<file path="config.mk">
export PLATFORM = ihp-sg13g2
export DESIGN_NAME = freq_mult_param
export DESIGN_NICKNAME = d
export VERILOG_FILES = /design/src/rtl/freq_mult_param.sv
export SDC_FILE = /design/constraint.sdc
export NUM_CORES = 1
export LEC_CHECK = 0
export BUFFER_PORTS_ARGS = -buffer_cell sg13g2_buf_2
export CORE_MARGIN = 20
export CORE_UTILIZATION = 50
export CTS_CLUSTER_SIZE = 8
export DETAILED_ROUTE_END_ITERATION = 16
export PLACE_DENSITY = 0.77
export SKIP_CTS_REPAIR_TIMING = 1
export SLEW_MARGIN = 10
export SYNTH_ARGS = -nofsm -noshare
export SYNTH_HDL_FRONTEND = slang
export SYNTH_SLANG_ARGS = --single-unit
</file>
<file path="constraint.sdc">
create_clock -name clk -period 3.9 [get_ports clk]
set_clock_uncertainty 0.05 [all_clocks]
set_input_delay 0.78 -clock clk [delete_from_list [all_inputs] [get_ports clk]]
set_output_delay 0.78 -clock clk [all_outputs]
set_load 0.02 [all_outputs]
</file>
<file path="src/rtl/freq_mult_param.sv">
// Frequency multiplier: measures the f_in period in clk cycles and runs a divider at 2^n times f_in.
// Define FREQ_MULT_ROUND_EN for round-to-nearest divisor; default build truncates.
module freq_mult_param #(
    parameter int unsigned CNT_W       = 16,
    parameter int unsigned N_W         = 3,
    parameter int unsigned SYNC_STAGES = 2
) (
    input  logic             clk,
    input  logic             rst,
    input  logic             f_in,
    input  logic             adjust,
    input  logic [N_W-1:0]   n,
    input  logic             track,
    output logic             valid,
    output logic             f_out,
    output logic [CNT_W-1:0] k,
    output logic [CNT_W-1:0] period,
    output logic             err,
    output logic [2:0]       cur_state
);

    localparam int unsigned     SYNC_N  = (SYNC_STAGES < 2) ? 2 : SYNC_STAGES;
    localparam logic [CNT_W-1:0] CNT_MAX = '1;
    localparam logic [CNT_W-1:0] CNT_ONE = {{(CNT_W-1){1'b0}}, 1'b1};
`ifdef FREQ_MULT_ROUND_EN
    localparam logic [CNT_W:0]   ONE_W   = {{CNT_W{1'b0}}, 1'b1};
`endif

    typedef enum logic [2:0] {
        IDLE      = 3'd0,
        WAIT_EDGE = 3'd1,
        MEASURE   = 3'd2,
        CALC      = 3'd3,
        RUN       = 3'd4,
        ERR       = 3'd5
    } state_t;

    state_t            state_q, state_d;
    logic [SYNC_N-1:0] sync_q, sync_d;
    logic              prev_q, prev_d;
    logic [CNT_W-1:0]  cnt_q, cnt_d;
    logic [CNT_W-1:0]  div_q, div_d;
    logic [CNT_W-1:0]  k_q, k_d;
    logic [CNT_W-1:0]  period_q, period_d;
    logic [CNT_W-1:0]  pend_k_q, pend_k_d;
    logic              pend_v_q, pend_v_d;
    logic              armed_q, armed_d;
    logic              valid_q, valid_d;
    logic              f_out_q, f_out_d;
    logic              err_q, err_d;

    logic              rise;
    logic [CNT_W-1:0]  cnt_inc;
    logic              cnt_ovf;
    logic [CNT_W-1:0]  kn_calc;
    logic [CNT_W-1:0]  kn_trk;
    logic              go_err;

    // Half-period divisor; any shift of CNT_W or more is forced to zero so it always ends in ERR.
    function automatic logic [CNT_W-1:0] calc_kn(input logic [CNT_W-1:0] p,
                                                  input logic [N_W-1:0]   nn);
        logic [CNT_W:0] num;
        logic [CNT_W:0] shifted;
        logic [31:0]    sh;
        sh = 32'(nn) + 32'd1;
`ifdef FREQ_MULT_ROUND_EN
        num = {1'b0, p} + (ONE_W << nn);
`else
        num = {1'b0, p};
`endif
        shifted = num >> sh;
        if (sh >= CNT_W) calc_kn = '0;
        else             calc_kn = shifted[CNT_W-1:0];
    endfunction

    assign rise    = sync_q[SYNC_N-1] & ~prev_q;
    assign cnt_inc = cnt_q + CNT_ONE;
    assign cnt_ovf = (cnt_inc == CNT_MAX);
    assign kn_calc = calc_kn(period_q, n);
    assign kn_trk  = calc_kn(cnt_q, n);

    always_comb begin
        state_d  = state_q;
        sync_d   = {sync_q[SYNC_N-2:0], f_in};
        prev_d   = sync_q[SYNC_N-1];
        cnt_d    = cnt_q;
        div_d    = div_q;
        k_d      = k_q;
        period_d = period_q;
        pend_k_d = pend_k_q;
        pend_v_d = pend_v_q;
        armed_d  = armed_q;
        valid_d  = valid_q;
        f_out_d  = f_out_q;
        err_d    = err_q;
        go_err   = 1'b0;

        if (adjust) begin
            // adjust restarts from any state and outranks a coincident rise
            state_d  = WAIT_EDGE;
            cnt_d    = '0;
            valid_d  = 1'b0;
            f_out_d  = 1'b0;
            err_d    = 1'b0;
            pend_v_d = 1'b0;
        end else begin
            case (state_q)
                IDLE: ;
                WAIT_EDGE: begin
                    if (rise) begin
                        cnt_d   = CNT_ONE;
                        state_d = MEASURE;
                    end else if (cnt_ovf) begin
                        go_err = 1'b1;
                    end else begin
                        cnt_d = cnt_inc;
                    end
                end
                MEASURE: begin
                    if (rise) begin
                        period_d = cnt_q;
                        cnt_d    = CNT_ONE;
                        state_d  = CALC;
                    end else if (cnt_ovf) begin
                        go_err = 1'b1;
                    end else begin
                        cnt_d = cnt_inc;
                    end
                end
                CALC: begin
                    if (rise)                  cnt_d = CNT_ONE;
                    else if (cnt_q != CNT_MAX) cnt_d = cnt_inc;
                    if (kn_calc == '0) begin
                        go_err = 1'b1;
                    end else begin
                        k_d      = kn_calc;
                        div_d    = kn_calc;
                        valid_d  = 1'b1;
                        f_out_d  = 1'b0;
                        pend_v_d = 1'b0;
                        armed_d  = track;
                        state_d  = RUN;
                    end
                end
                RUN: begin
                    if (div_q == CNT_ONE) begin
                        f_out_d = ~f_out_q;
                        if (pend_v_q) begin
                            k_d      = pend_k_q;
                            div_d    = pend_k_q;
                            pend_v_d = 1'b0;
                        end else begin
                            div_d = k_q;
                        end
                    end else begin
                        div_d = div_q - CNT_ONE;
                    end
                    // Background period count; track is latched at each rise so it acts from the next one.
                    if (rise) begin
                        cnt_d   = CNT_ONE;
                        armed_d = track;
                        if (armed_q) begin
                            period_d = cnt_q;
                            if (kn_trk == '0) begin
                                go_err = 1'b1;
                            end else begin
                                pend_k_d = kn_trk;
                                pend_v_d = 1'b1;
                            end
                        end
                    end else if (armed_q && cnt_ovf) begin
                        go_err = 1'b1;
                    end else if (cnt_q != CNT_MAX) begin
                        cnt_d = cnt_inc;
                    end
                end
                ERR: ;
                default: state_d = IDLE;
            endcase

            if (go_err) begin
                state_d  = ERR;
                err_d    = 1'b1;
                valid_d  = 1'b0;
                f_out_d  = 1'b0;
                pend_v_d = 1'b0;
                k_d      = k_q;
            end
        end
    end

    always_ff @(posedge clk) begin
        if (!rst) begin
            state_q  <= IDLE;
            sync_q   <= '0;
            prev_q   <= 1'b0;
            cnt_q    <= '0;
            div_q    <= '0;
            k_q      <= '0;
            period_q <= '0;
            pend_k_q <= '0;
            pend_v_q <= 1'b0;
            armed_q  <= 1'b0;
            valid_q  <= 1'b0;
            f_out_q  <= 1'b0;
            err_q    <= 1'b0;
        end else begin
            state_q  <= state_d;
            sync_q   <= sync_d;
            prev_q   <= prev_d;
            cnt_q    <= cnt_d;
            div_q    <= div_d;
            k_q      <= k_d;
            period_q <= period_d;
            pend_k_q <= pend_k_d;
            pend_v_q <= pend_v_d;
            armed_q  <= armed_d;
            valid_q  <= valid_d;
            f_out_q  <= f_out_d;
            err_q    <= err_d;
        end
    end

    assign valid     = valid_q;
    assign f_out     = f_out_q;
    assign k         = k_q;
    assign period    = period_q;
    assign err       = err_q;
    assign cur_state = state_q;

endmodule

</file>
; Word level (Yosys, flattened, before mapping)
; Cells that the tools add are included.
[op_classes]
muxes = 45
eq_ne = 24
n_reduce_logical = 23
addsub = 3
n_bitwise = 9
order_cmp = 1
shift = 2
[op_table]
columns = op, count
row1 = $mux W16, 15
row2 = $pmux W16 S2, 3
row3 = $pmux W16 S3, 1
row4 = $logic_not A16 Y1, 2
row5 = $shr A16 B32 Y16, 1
row6 = $mux W1, 17
row7 = $add A16 B1 Y16 const B, 1
row8 = $eq A16 B1 Y1 const B, 1
row9 = $eq A16 B16 Y1 const B, 1
row10 = $ne A16 B16 Y1 const B, 1
row11 = $reduce_and A4 Y1, 4
row12 = $shr A16 B4 Y16, 1
row13 = $sub A16 B1 Y16 const B, 1
row14 = $ne A3 B3 Y1 const B, 5
row15 = $reduce_and A5 Y1, 3
row16 = $mux W3, 4
row17 = $ne A2 B2 Y1 const B, 6
row18 = $ne A4 B4 Y1 const B, 3
row19 = $pmux W3 S4, 1
row20 = $reduce_and A3 Y1, 3
row21 = $not A1 Y1, 8
row22 = $eq A3 B2 Y1 const B, 2
row23 = $eq A3 B3 Y1 const B, 2
row24 = $pmux W1 S2, 3
row25 = 14 further kinds, 18
[totals]
out_inout_bits = 38
inputBits = 8
register_bits = 91
elab_cells = 122

; Depth between registers and ports, before layout
; Gate-level depths: netlist of the first run.
[depth]
depth_word = 11
ltp_mapped = 14
depth_no_buf = 8

; Worst setup path after synthesis of the first run
; Ideal clock, no wire load.
[synth_path]
kind = input to register
start = in n[1]
end = reg k_q[9], in the netlist k[9]
required_time_ns = 3.725
slack_ns = 1.610
arrival_time_ns = 2.115
cell_stages = 11
path_cell_list = buf_16 -> buf_16 -> mux2_1 -> mux2_2 -> or4_1 -> nor4_2 -> and2_1 -> buf_8 -> buf_16 -> o21ai_1 -> a21oi_2
[synth_via]
elab_chain_cells = 11
[synth_rtl]
columns = item, line_no
row1 = start: declaration, 12  ; input logic [N_W-1:0] n,
row2 = $add A3 B1 Y4 (*), 65  ; sh = 32'(nn) + 32'd1;
row3 = $ge A4 B5 Y1 or $shr A16 B4 Y16 (tied branches), "72, 71"
row4 = $mux W16, 72  ; if (sh >= CNT_W) calc_kn = '0;
row5 = $logic_not A16 Y1, 164  ; if (kn_trk == '0) begin
row6 = $mux W1, 164
row7 = $mux W1, 162  ; if (armed_q) begin
row8 = $mux W1, 159  ; if (rise) begin
row9 = $pmux W1 S3, 107  ; case (state_q)
row10 = $mux W1, 98  ; if (adjust) begin
row11 = $not A1 Y1 (no source line), --
row12 = $reduce_and A5 Y1 (no source line), --
row13 = end signal: assignment, 213  ; k_q <= k_d;
row14 = end: declaration, 43  ; logic [CNT_W-1:0] k_q, k_d;
; Every way passes the cells marked *; elsewhere a longest branch is shown, timed or not. The select of a mux whose other input is x is not followed.
; A chain may end at the register's enable or synchronous reset.

; Final worst setup path of the first run
[layout_path]
start = in n[1]
end = reg k_q[3], in the netlist k[3]
; The elaborated chain is that of the path after synthesis.

==> results of run 1 <==
==> where the power goes <==
| group | total (mW) | internal [mW] | switching (mW) |
|---|---|---|---|
| combinational | 0.101 | 0.0389 | 0.0619 |
| clock | 0.913 | 0.619 | 0.294 |
| sequential | 1.25 | 1.25 | 0.00206 |
| total | 2.27 | 1.91 | 0.358 |
==> per-layer routing <==
metal / global-route usage (%) / wire length, µm
Metal5: 0 / 0
Metal4: 0.116 / 1210
Metal3: 13.2 / 10700
Metal2: 21.7 / 12600
==> layout make-up <==
cell class	instances	area (µm²)
Inverter	28	160
Tie cell	90	653
Timing Repair Buffer	120	953
Fill cell	1296	10000
Multi-Input combinational cell	590	6340
Sequential cell	90	4410
Clock buffer	17	749
Clock inverter	6	32.7
==> worst paths after layout <==
check	to	slack (ns)	cells after the start
worst max-delay path	k[3]	1.04	13
worst min-delay path	sync_q[1]	0.22	1
worst max register to register	k[3]	1.52	10
worst min register to register	sync_q[1]	0.22	1
==> flip-flops by register name (all words and copies together) (netlist names), 2 cells and up <==
| register | cells |
|---|---|
| pend_k_q | 15 |
| div_q | 16 |
| cur_state | 3 |
| cnt_q | 16 |
| sync_q | 2 |
| k | 16 |
| period | 16 |
==> stage by stage <==
step	hold slack (ns)	util, %
after floorplan	0.199	-
after global placement	0.204	53.7
after detailed placement	0.209	53.7
after CTS	0.215	57.1
after global routing	0.224	57.1
final	0.216	57.1
==> cells by family after synthesis <==
logic type	share of synthesized area (%)
AO/OA/AOI/OAI	14.2
XOR/XNOR	1.58
buffers and inverters	9.94
flip-flops	36.9
multiplexers	11.9
other	0.0608
AND/OR/NAND/NOR	25.5
==> synthesized netlist by cell type, types with 2 or more instances <==
cell type	count
a21o_1	14
or4_1	7
mux4_1	10
buf_8	11
or3_1	3
nand2_1	64
o21ai_1	54
nor3_2	5
mux2_1	56
nor3_1	39
nand3b_1	8
nor2_1	75
a221oi_1	9
nor4_1	9
buf_2	19
xnor2_1	7
buf_1	43
nand4_1	12
xor2_1	6
buf_16	4
nor2b_1	15
a21oi_2	2
or2_1	9
and2_1	14
and4_1	2
nor2_2	3
inv_1	26
dfrbpq_1	90
a22oi_1	18
a21oi_1	74
buf_4	7
and3_1	5
nand3_1	28
nand2b_1	36
nand2_2	3
nor4_2	2
==> worst reg2reg max path: stages (launching register included) <==
cell	delay [ns]
dfrbpq_1	0.20
nor4_1	0.17
nand2b_1	0.16
nor3_1	0.43
nand2_1	0.22
and2_1	0.15
or4_1	0.28
buf_1	0.13
buf_1	0.15
or4_1	0.22
a21oi_1	0.07
==> results.txt, run 1 <==
The remaining global-route overflow is 0. The mean post-synth cell area came out at 15.1 µm². The TritonCTS clock tree is built. The final weighted congestion of routability-driven global placement came out at 0.516.

Input and output buffers added on the ports amount to 45. The filler-free cell count of the finished design is approximately 940. Summing every instance area after synthesis gives 11900 µm².

The total power is 2.27 mW. In this run the most critical hold path is launched from sync_q[0]. Timing would allow up to about 350 MHz.

The total number of vias is 6022. The largest net degree at the start of global routing is 17. For the worst setup path, the data required time is 4.03 ns. Dividing the detail-routed via count by the number of cells gives ~6.4.

The initial DRC count came out at between 400 and 500. The number of max-slew violations in the final report came out at 0. The number of optimization iterations in the first detailed-route pass is 5. The count of synthesis-stage warnings from yosys is 1. In the global route stage, overall resource usage came out at 8.52%. The initial cell density of the core is 51.3%. The wire length reported by the detailed router is between 20000 and 25000 µm. During tapcell insertion the tool placed 0 well taps.

The number of antenna diodes in the final layout is 0. The maximum VDD drop is roughly 3.5 mV. The worst path in the final design needs a cycle of 2.86 ns, including I/O delays and setup.

The count of mapped cells out of synthesis came out at 793. The signed area change from the synthesized netlist to the final layout is 11.3%. The fraction of synthesized cell area taken by the top area cell type came out at 36.9%. STA puts the critical path data arrival time at ~3 ns.

The startpoint of the most critical register-to-register path is div_q[7]. The post-synthesis register bit count came out at 90. The areal power density over the cells came out at approximately 170 nW/µm². Traced cell by cell, the critical path runs through buf_2, buf_1, buf_1, buf_1, mux4_1, nand3_1, nor4_1, and3_1, or4_1, buf_1, buf_1, or4_1, a21oi_1. The sum of buffers and inverters on the critical path is 6. The number of placed cells counting well taps is between 900 and 1000. OpenSTA, run right after detailed placement, puts the worst setup slack at 0.791 ns. The standard cell area after detailed placement is roughly 13000 µm². Adding up every negative setup slack in the final design gives 0 ns.

The final net count came out at 945. The maximum fanout count along the critical path is 8. The number of sinks driven by the clock tree is 90. The predominant post-synthesis flop cell is dfrbpq_1. The wire length of the first global-routing pass is roughly 38000 µm. The floorplan die area came out at 37900 µm². In the final layout, the share of cells above drive strength 1 is 8.50%.

The max-fanout violation count is 1. Sorting the synthesized cells by area gives the leading types as dfrbpq_1 (37%), mux2_1 (8.5%), a21oi_1 (5.6%). The number of library cell types mapped by synthesis came out at 40.

The root buffer cell chosen for the clock tree is buf_8. The number of global-route vias before repair came to 5890. The area of the core is 23300 µm². The tool flagged a number of max-cap violations equal to 0. The sequential cell area fraction in the yosys report came out at a little under two fifths. The boundary pin count came out at 46. The class of the worst hold path is reg2reg. The remaining antenna violation count after routing is 0.

The die is 195 µm wide. The initial antenna violation count came out at 0. The static leakage power came out at 684 nW. TritonCTS created 17 clock buffers. For the pin with the worst max-slew slack, the measured transition is 0.481 ns. The checks that failed: fanout limit. The final-report hold violation count came to 0. The largest single stage delay on the critical path is between 0.2 and 0.3 ns. The worst setup path is captured at a flop. The H-tree generated during clock tree synthesis spans 4 levels.

The average wire length per cell after detail routing is 25.9 µm. The portion of the clock cycle consumed by the worst path in the final layout came out at 73.3%. The startpoint-to-endpoint class of the critical path is in2reg. STA classifies the critical path startpoint as an input pin. The largest individual stage delay along the critical path comes from the cell buf_1. The synthesized design spends more area on one cell type than any other, namely dfrbpq_1. In this run the worst setup path begins at n[1]. After legalization and detailed placement, the total HPWL measured 19100 µm.

The post-layout worst setup margin came out at 1.04 ns. The flow ran to the end, but the final reports show violations. The final-report setup violation count came out at 0.

The most numerous cell type found on the critical path is buf_1. The clock input transition at the sequential cells of the worst setup and hold paths is around 0.03 ns. The number of standard-cell rows in the floorplan is 40. The number of remaining DRC errors is 0. The headroom to the max-slew limit came out at 80.8%.

The largest buffer count on any clock path is 2. Setup repair after global routing left no endpoint under its margin. Grouping stages by cell kind, the critical path spends the most delay in buffers and inverters. The floorplan step set the die height to approximately 190 µm. The later-pin clock latency in the skew report is 0.30 ns.

The post-route cell area came out at 13300 µm². The top cell types in the final layout, fill and taps aside, are dfrbpq_1 (90), tiehi (90), nor2_1 (75), buf_1 (75), a21oi_1 (74).
(Power assumes the default switching activity.)
==> run 2, diff against run 1 <==
==> constraint.sdc (replaced) <==
create_clock -name clk -period 2.9 [get_ports clk]
set_clock_uncertainty 0.05 [all_clocks]
set_input_delay 0.58 -clock clk [delete_from_list [all_inputs] [get_ports clk]]
set_output_delay 0.58 -clock clk [all_outputs]
set_load 0.02 [all_outputs]
==> results.txt, run 2 (synthesized netlist as in run 1, its figures left out) <==
The number of standard-cell rows in the floorplan came to 40 (unchanged). The headroom to the max-slew limit is 80.8% (about the same). The H-tree level count is 4 (unchanged). The die outline height came out at 195 µm (unchanged). Crit-path cells: buf_2, buf_1, mux2_1, mux2_1, mux2_1, or2_1, nor4_2, and2_1, buf_1, nor2_2, o21ai_1 (was buf_2, buf_1, buf_1, buf_1, mux4_1, nand3_1, nor4_1, and3_1, or4_1, buf_1, buf_1, or4_1, a21oi_1). The static leakage power is 674 nW (was 684 nW). The startpoint class of the critical path was an input pin (unchanged).

The total area of sequential cells came to 4410 µm² (unchanged). The number of inserted diodes is 0 (unchanged). The initial DRC count came to 345 (was 411). The final weighted congestion of routability-driven global placement is 0.499 (was 0.516). The portion of the clock cycle consumed by the worst path in the final layout came out at approximately 83%. The final net count came out at 947 (was 945).

The ratio of cells with drive above 1 in the final layout came out at 8.80% (was 8.50%). The remaining antenna violation count after routing was 0 (unchanged). The arrival time at the worst endpoint is 2.53 ns (was 2.98 ns).

The final-report hold violation count is 0 (unchanged). The number of optimization iterations in the first detailed-route pass is 5 (unchanged). The layout filler cell count is 1345 (was 1296). The number of sinks driven by the clock tree is 90 (unchanged).

The wire length reported by the detailed router is 24300 µm (was 24400 µm). The startpoint of the most critical hold path was sync_q[0] (unchanged). The worst-case reg-to-reg path depth came to 8 (was 10). The total length of routed Metal4 wires is 1340 µm (was 1210 µm). The average wire length per cell after detail routing is 25.8 µm (was 25.9 µm). The worst hold margin was 0.212 ns (was 0.216 ns). The master of the slowest instance on the critical path is nor4_2 (was buf_1).

The length of routed Metal3 wiring is 10600 µm (was 10700 µm). The Metal2 wire length is 12300 µm (was 12600 µm). The placed wire-length estimate after detailed placement came out at 19300 µm (was 19100 µm). The post-route cell area came to 13300 µm² (about the same). The post-layout minimum cycle time came out at 2.41 ns. The max-fanout violation count came out at 1 (unchanged). The total number of vias was 6011 (was 6022). The maximum fanout count along the critical path came out at 8 (unchanged).

The class of the worst hold path is reg2reg (unchanged). Result of the run: complete, but fails checks (unchanged). The slew at the pin with the worst max-slew slack came out at 0.481 ns (about the same). The maximum VDD drop came out at 4.95 mV (was 3.46 mV).

The area taken by multi-input logic gates came to 6340 µm² (unchanged). The capture endpoint of the worst hold path is sync_q[1] (unchanged). Most frequent cells in the layout: dfrbpq_1 (90), tiehi (90), nor2_1 (75) (was dfrbpq_1 (90), tiehi (90), nor2_1 (75), buf_1 (75), a21oi_1 (74)). The clock input transition at the sequential cells of the worst setup and hold paths is 0.03 ns (about the same). The number of cells on the worst hold path is 1 (unchanged). The boundary pin count came out at 46 (unchanged).

Violated checks: fanout limit (unchanged). The TritonCTS clock tree is built (unchanged). The number of remaining DRC errors was 0 (unchanged). The count of input and output buffers is 45 (unchanged). The startpoint of the most critical register-to-register path is cur_state[1] (was div_q[7]). The total of max-cap violations came out at 0 (unchanged).

The utilization after layout is 57.2% (was 57.1%). The floorplan die width came out at 195 µm (unchanged). The kind of capture point of the worst setup path is a flop (unchanged).

The inserted tap cell count was 0 (unchanged). The reg-to-reg endpoint is k[5] (was k[3]). The final sum of negative setup slack came out at 0 ns (unchanged). The startpoint-to-endpoint class of the critical path was in2reg (unchanged). The most numerous cell on the critical path is mux2_1 (was buf_1).

The area of the core came out at 23300 µm² (unchanged). The number of max-slew violations in the final report is 0 (unchanged). The TritonCTS buffer count is 17 (unchanged). The wire length of the first global-routing pass came out at 38100 µm (was 38000 µm).

The standard cell area after detailed placement came out at 12500 µm² (about the same). The initial cell density of the core is 51.3% (unchanged). The number of global-route vias before repair came out at 5918 (was 5890). The global-route total usage across every layer is 8.62% (was 8.52%). The kind of cell with the highest combined delay on the critical path is simple AND/OR/NAND/NOR gates (was buffers and inverters). The highest attainable clock frequency is 415 MHz. The final-report setup violation count was 0 (unchanged). The endpoint required time on the critical path is 3.02 ns (was 4.03 ns). The floorplan die area is 37900 µm² (unchanged). The initial antenna violation count came out at 0 (unchanged). The areal power density over the cells is 229 nW/µm² (was 171 nW/µm²). The later-pin clock latency in the skew report was 0.31 ns (was 0.30 ns).

The remaining global-route overflow came out at 0 (unchanged). The root buffer cell is buf_8 (unchanged). The signed area change from the synthesized netlist to the final layout came out at 11.5% (was 11.3%).

The via count normalized by instance count is 6.37 (was 6.40). The delay contributed by the slowest stage of the critical path is 0.36 ns (was 0.25 ns). The total power came out at 3.05 mW (was 2.27 mW).

Setup repair after global routing missed its margin: no (unchanged). The largest buffer count on any clock path is 2 (unchanged). The sum of buffers and inverters on the critical path came out at 3 (was 6).

The largest net degree at the start of global routing came out at 17 (unchanged). The internal reg-to-reg setup slack is 0.80 ns (was 1.52 ns).
## run 2: final cells by class
cell class | count | area share (%)
Multi-Input combinational cell | 590 | 47.6
Sequential cell | 90 | 33.1
Timing Repair Buffer | 122 | 7.30
Clock buffer | 17 | 5.63
Tie cell | 90 | 4.90
Inverter | 28 | 1.20
Clock inverter | 6 | 0.245
## run 2: worst max-delay path by stage
| stage | from | slack, ns | depth (start not counted) | to |
|---|---|---|---|---|
| CTS | n[1] | 0.54 | 11 | k[5] |
| detailed placement | n[1] | 0.22 | 11 | k[5] |
| finish | n[1] | 0.49 | 11 | k[5] |
| global placement | n[1] | 0.30 | 11 | k[3] |
| floorplan | n[1] | 0.81 | 11 | k[9] |
| global route | n[1] | 0.36 | 11 | k[6] |
## run 2: power breakdown
| group | internal, mW | switching, mW |
|---|---|---|
| Sequential | 1.68 | 0.00264 |
| Clock | 0.832 | 0.392 |
| Combinational | 0.0527 | 0.0832 |
| Total | 2.57 | 0.478 |
## run 2: through the flow
stage               setup WS (ns)  instances
CTS                         0.540        943
global placement            0.296        920
detailed placement          0.215        920
global route                0.361        943
floorplan                   0.810        882
finish                      0.490        943
## run 2: per-layer routing
layer / GRT usage (%) / up-vias / part of all wire [%]
Metal5: 0 / - / 0.30
Metal4: 0.314 / 11 / 5.5
Metal3: 13.4 / 219 / 43
Metal2: 21.8 / 2742 / 51
Metal1: - / 3039 / -
==> run 3, diff against run 2 <==
==> constraint.sdc (replaced) <==
create_clock -name clk -period 2.3 [get_ports clk]
set_clock_uncertainty 0.05 [all_clocks]
set_input_delay 0.46 -clock clk [delete_from_list [all_inputs] [get_ports clk]]
set_output_delay 0.46 -clock clk [all_outputs]
set_load 0.02 [all_outputs]
==> results.txt, run 3 (synthesized netlist as in run 1, its figures left out) <==
The remaining antenna violation count after routing is 0 (unchanged). The later-pin clock latency in the skew report came out at 0.30 ns (was 0.31 ns). The uppermost metal layer occupied by signal nets is Metal5 (unchanged).

The headroom to the max-slew limit came to 84.2% (was 80.8%). The slew at the pin with the worst max-slew slack is 0.397 ns (was 0.481 ns). Violated checks: fanout limit (unchanged). The initial cell density of the core came out at 51.3% (unchanged). The total number of vias is 6018 (was 6011). The total of max-cap violations is 0 (unchanged).

The areal power density over the cells came to 285 nW/µm² (was 229 nW/µm²). The wire length of the first global-routing pass is 39600 µm (was 38100 µm). The utilization after layout came out at 58.0% (was 57.2%). The floorplan die area is 37900 µm² (unchanged). The root buffer cell is buf_8 (unchanged). The count of input and output buffers is 45 (unchanged). The number of remaining DRC errors is 0 (unchanged). The final sum of negative setup slack is 0 ns (unchanged). The H-tree level count is 4 (unchanged). The final-report setup violation count is 0 (unchanged). The clock input transition at the sequential cells of the worst setup and hold paths is 0.03 ns (about the same). The post-layout minimum cycle time is 2.04 ns. The final-report hold violation count is 0 (unchanged). Most frequent cells in the layout: dfrbpq_1 (90), tiehi (90), buf_1 (81) (was dfrbpq_1 (90), tiehi (90), nor2_1 (75)).

The boundary pin count is 46 (unchanged). The die outline height came out at 195 µm (unchanged). The inserted tap cell count came out at 0 (unchanged). The maximum fanout count along the critical path is 8 (unchanged). The initial antenna violation count was 0 (unchanged). Setup repair after global routing missed its margin: no (unchanged). The average wire length per cell after detail routing came to 26.2 µm (was 25.8 µm).

The final weighted congestion of routability-driven global placement was 0.498 (was 0.499). The number of max-slew violations in the final report was 0 (unchanged). Dividing the final minimum period by the clock period gives 88.7%. The total power came out at 3.85 mW (was 3.05 mW). The TritonCTS buffer count came out at 17 (unchanged). The arrival time at the worst endpoint came out at 2.17 ns (was 2.53 ns). The post-layout worst setup margin is 0.260 ns (was 0.490 ns).

The wire length reported by the detailed router is 25100 µm (was 24300 µm). The signed area change from the synthesized netlist to the final layout is 13.2% (was 11.5%). The area of the core came out at 23300 µm² (unchanged). The length of routed Metal3 wiring is 10900 µm (was 10600 µm). Result of the run: complete, but fails checks (unchanged). The filler-free cell count of the finished design is 961 (was 943). The number of standard-cell rows in the floorplan came out at 40 (unchanged). The startpoint-to-endpoint class of the critical path is reg2reg (was in2reg).

For this run, the top clock speed supported by timing is about 500 MHz. The max-fanout violation count is 1 (unchanged). The placed wire-length estimate after detailed placement came out at 19900 µm (was 19300 µm). The class of the worst hold path is reg2reg (unchanged). The remaining global-route overflow came out at 0 (unchanged). The number of inserted diodes came out at 0 (unchanged). The global-route total usage across every layer came to 8.91% (was 8.62%). The final net count came out at 965 (was 947). The largest net degree at the start of global routing came out at 17 (unchanged). The number of sinks driven by the clock tree is 90 (unchanged).

The TritonCTS clock tree is built (unchanged). The endpoint required time on the critical path came out at 2.43 ns (was 3.02 ns). The Metal2 wire length is 12800 µm (was 12300 µm).

The startpoint class of the critical path is a flop (was input pin). The pre-CTS setup slack is -0.0161 ns (was 0.215 ns). The total length of routed Metal4 wires is 1400 µm (was 1340 µm).

The kind of capture point of the worst setup path is a flop (unchanged). The initial DRC count was 420 (was 345). The static leakage power came out at 673 nW (was 674 nW). The number of placed cells counting well taps is 938 (was 920). The via count normalized by instance count is 6.26 (was 6.37). The number of global-route vias before repair came out at 6048 (was 5918).

The maximum VDD drop came out at 4.75 mV (was 4.95 mV). The largest buffer count on any clock path came out at 2 (unchanged). The floorplan die width came to 195 µm (unchanged). The ratio of cells with drive above 1 in the final layout came out at 9.78% (was 8.80%). The number of optimization iterations in the first detailed-route pass came out at 4 (was 5).
==> run 3: cell types whose count changed in the layout (fill, tap and decap cells not counted) <==
cell / before / now
buf_8: 1 / 4
buf_4: 0 / 1
buf_2: 48 / 55
buf_1: 74 / 81
==> run 3: per-layer routing <==
metal,GRT usage [%],vias to the layer above
Metal1,-,3079
Metal2,22.0,2753
Metal3,14.1,182
Metal4,0.523,4
Metal5,0,-
==> run 3: stage by stage <==
stage | instance area [µm²] | hold slack (ns)
2_1_floorplan | 12600 | 0.199
3_3_place_gp | 12700 | 0.202
3_5_place_dp | 12700 | 0.210
4_1_cts | 13500 | 0.217
5_1_grt | 13500 | 0.227
6_report | 13500 | 0.216
==> run 3: where the power goes <==
| group | internal (mW) | switching, mW |
|---|---|---|
| sequential | 2.12 | 0.00378 |
| clock | 1.05 | 0.496 |
| combinational | 0.0728 | 0.108 |
==> run 3: worst max-delay path: stages (launching register included) <==
cell and delay (ns):
dfrbpq_1 0.25, nor2b_1 0.21, nor2b_1 0.26, buf_1 0.24, buf_1 0.18, buf_1 0.19, buf_1 0.21, nand3b_1 0.12
a21oi_1 0.08, nor2_1 0.04, nand2_1 0.05, o21ai_1 0.05
==> run 3: final cells by class <==
class,instances,area (µm²)
tie cells,90,653
multi-input cells,590,6340
clock inverters,6,32.7
clock buffers,17,749
repair buffers,140,1170
inverters,28,160
flip-flops and latches,90,4410
fillers,1293,9780
==> run 3: final timing paths <==
| kind | from | endpoint | slack (ns) | cells after the start |
|---|---|---|---|---|
| max | cur_state[2] | div_q[5] | 0.26 | 11 |
| min | sync_q[0] | sync_q[1] | 0.22 | 1 |
| min reg2reg | sync_q[0] | sync_q[1] | 0.22 | 1 |
| max reg2reg | cur_state[2] | div_q[5] | 0.26 | 11 |
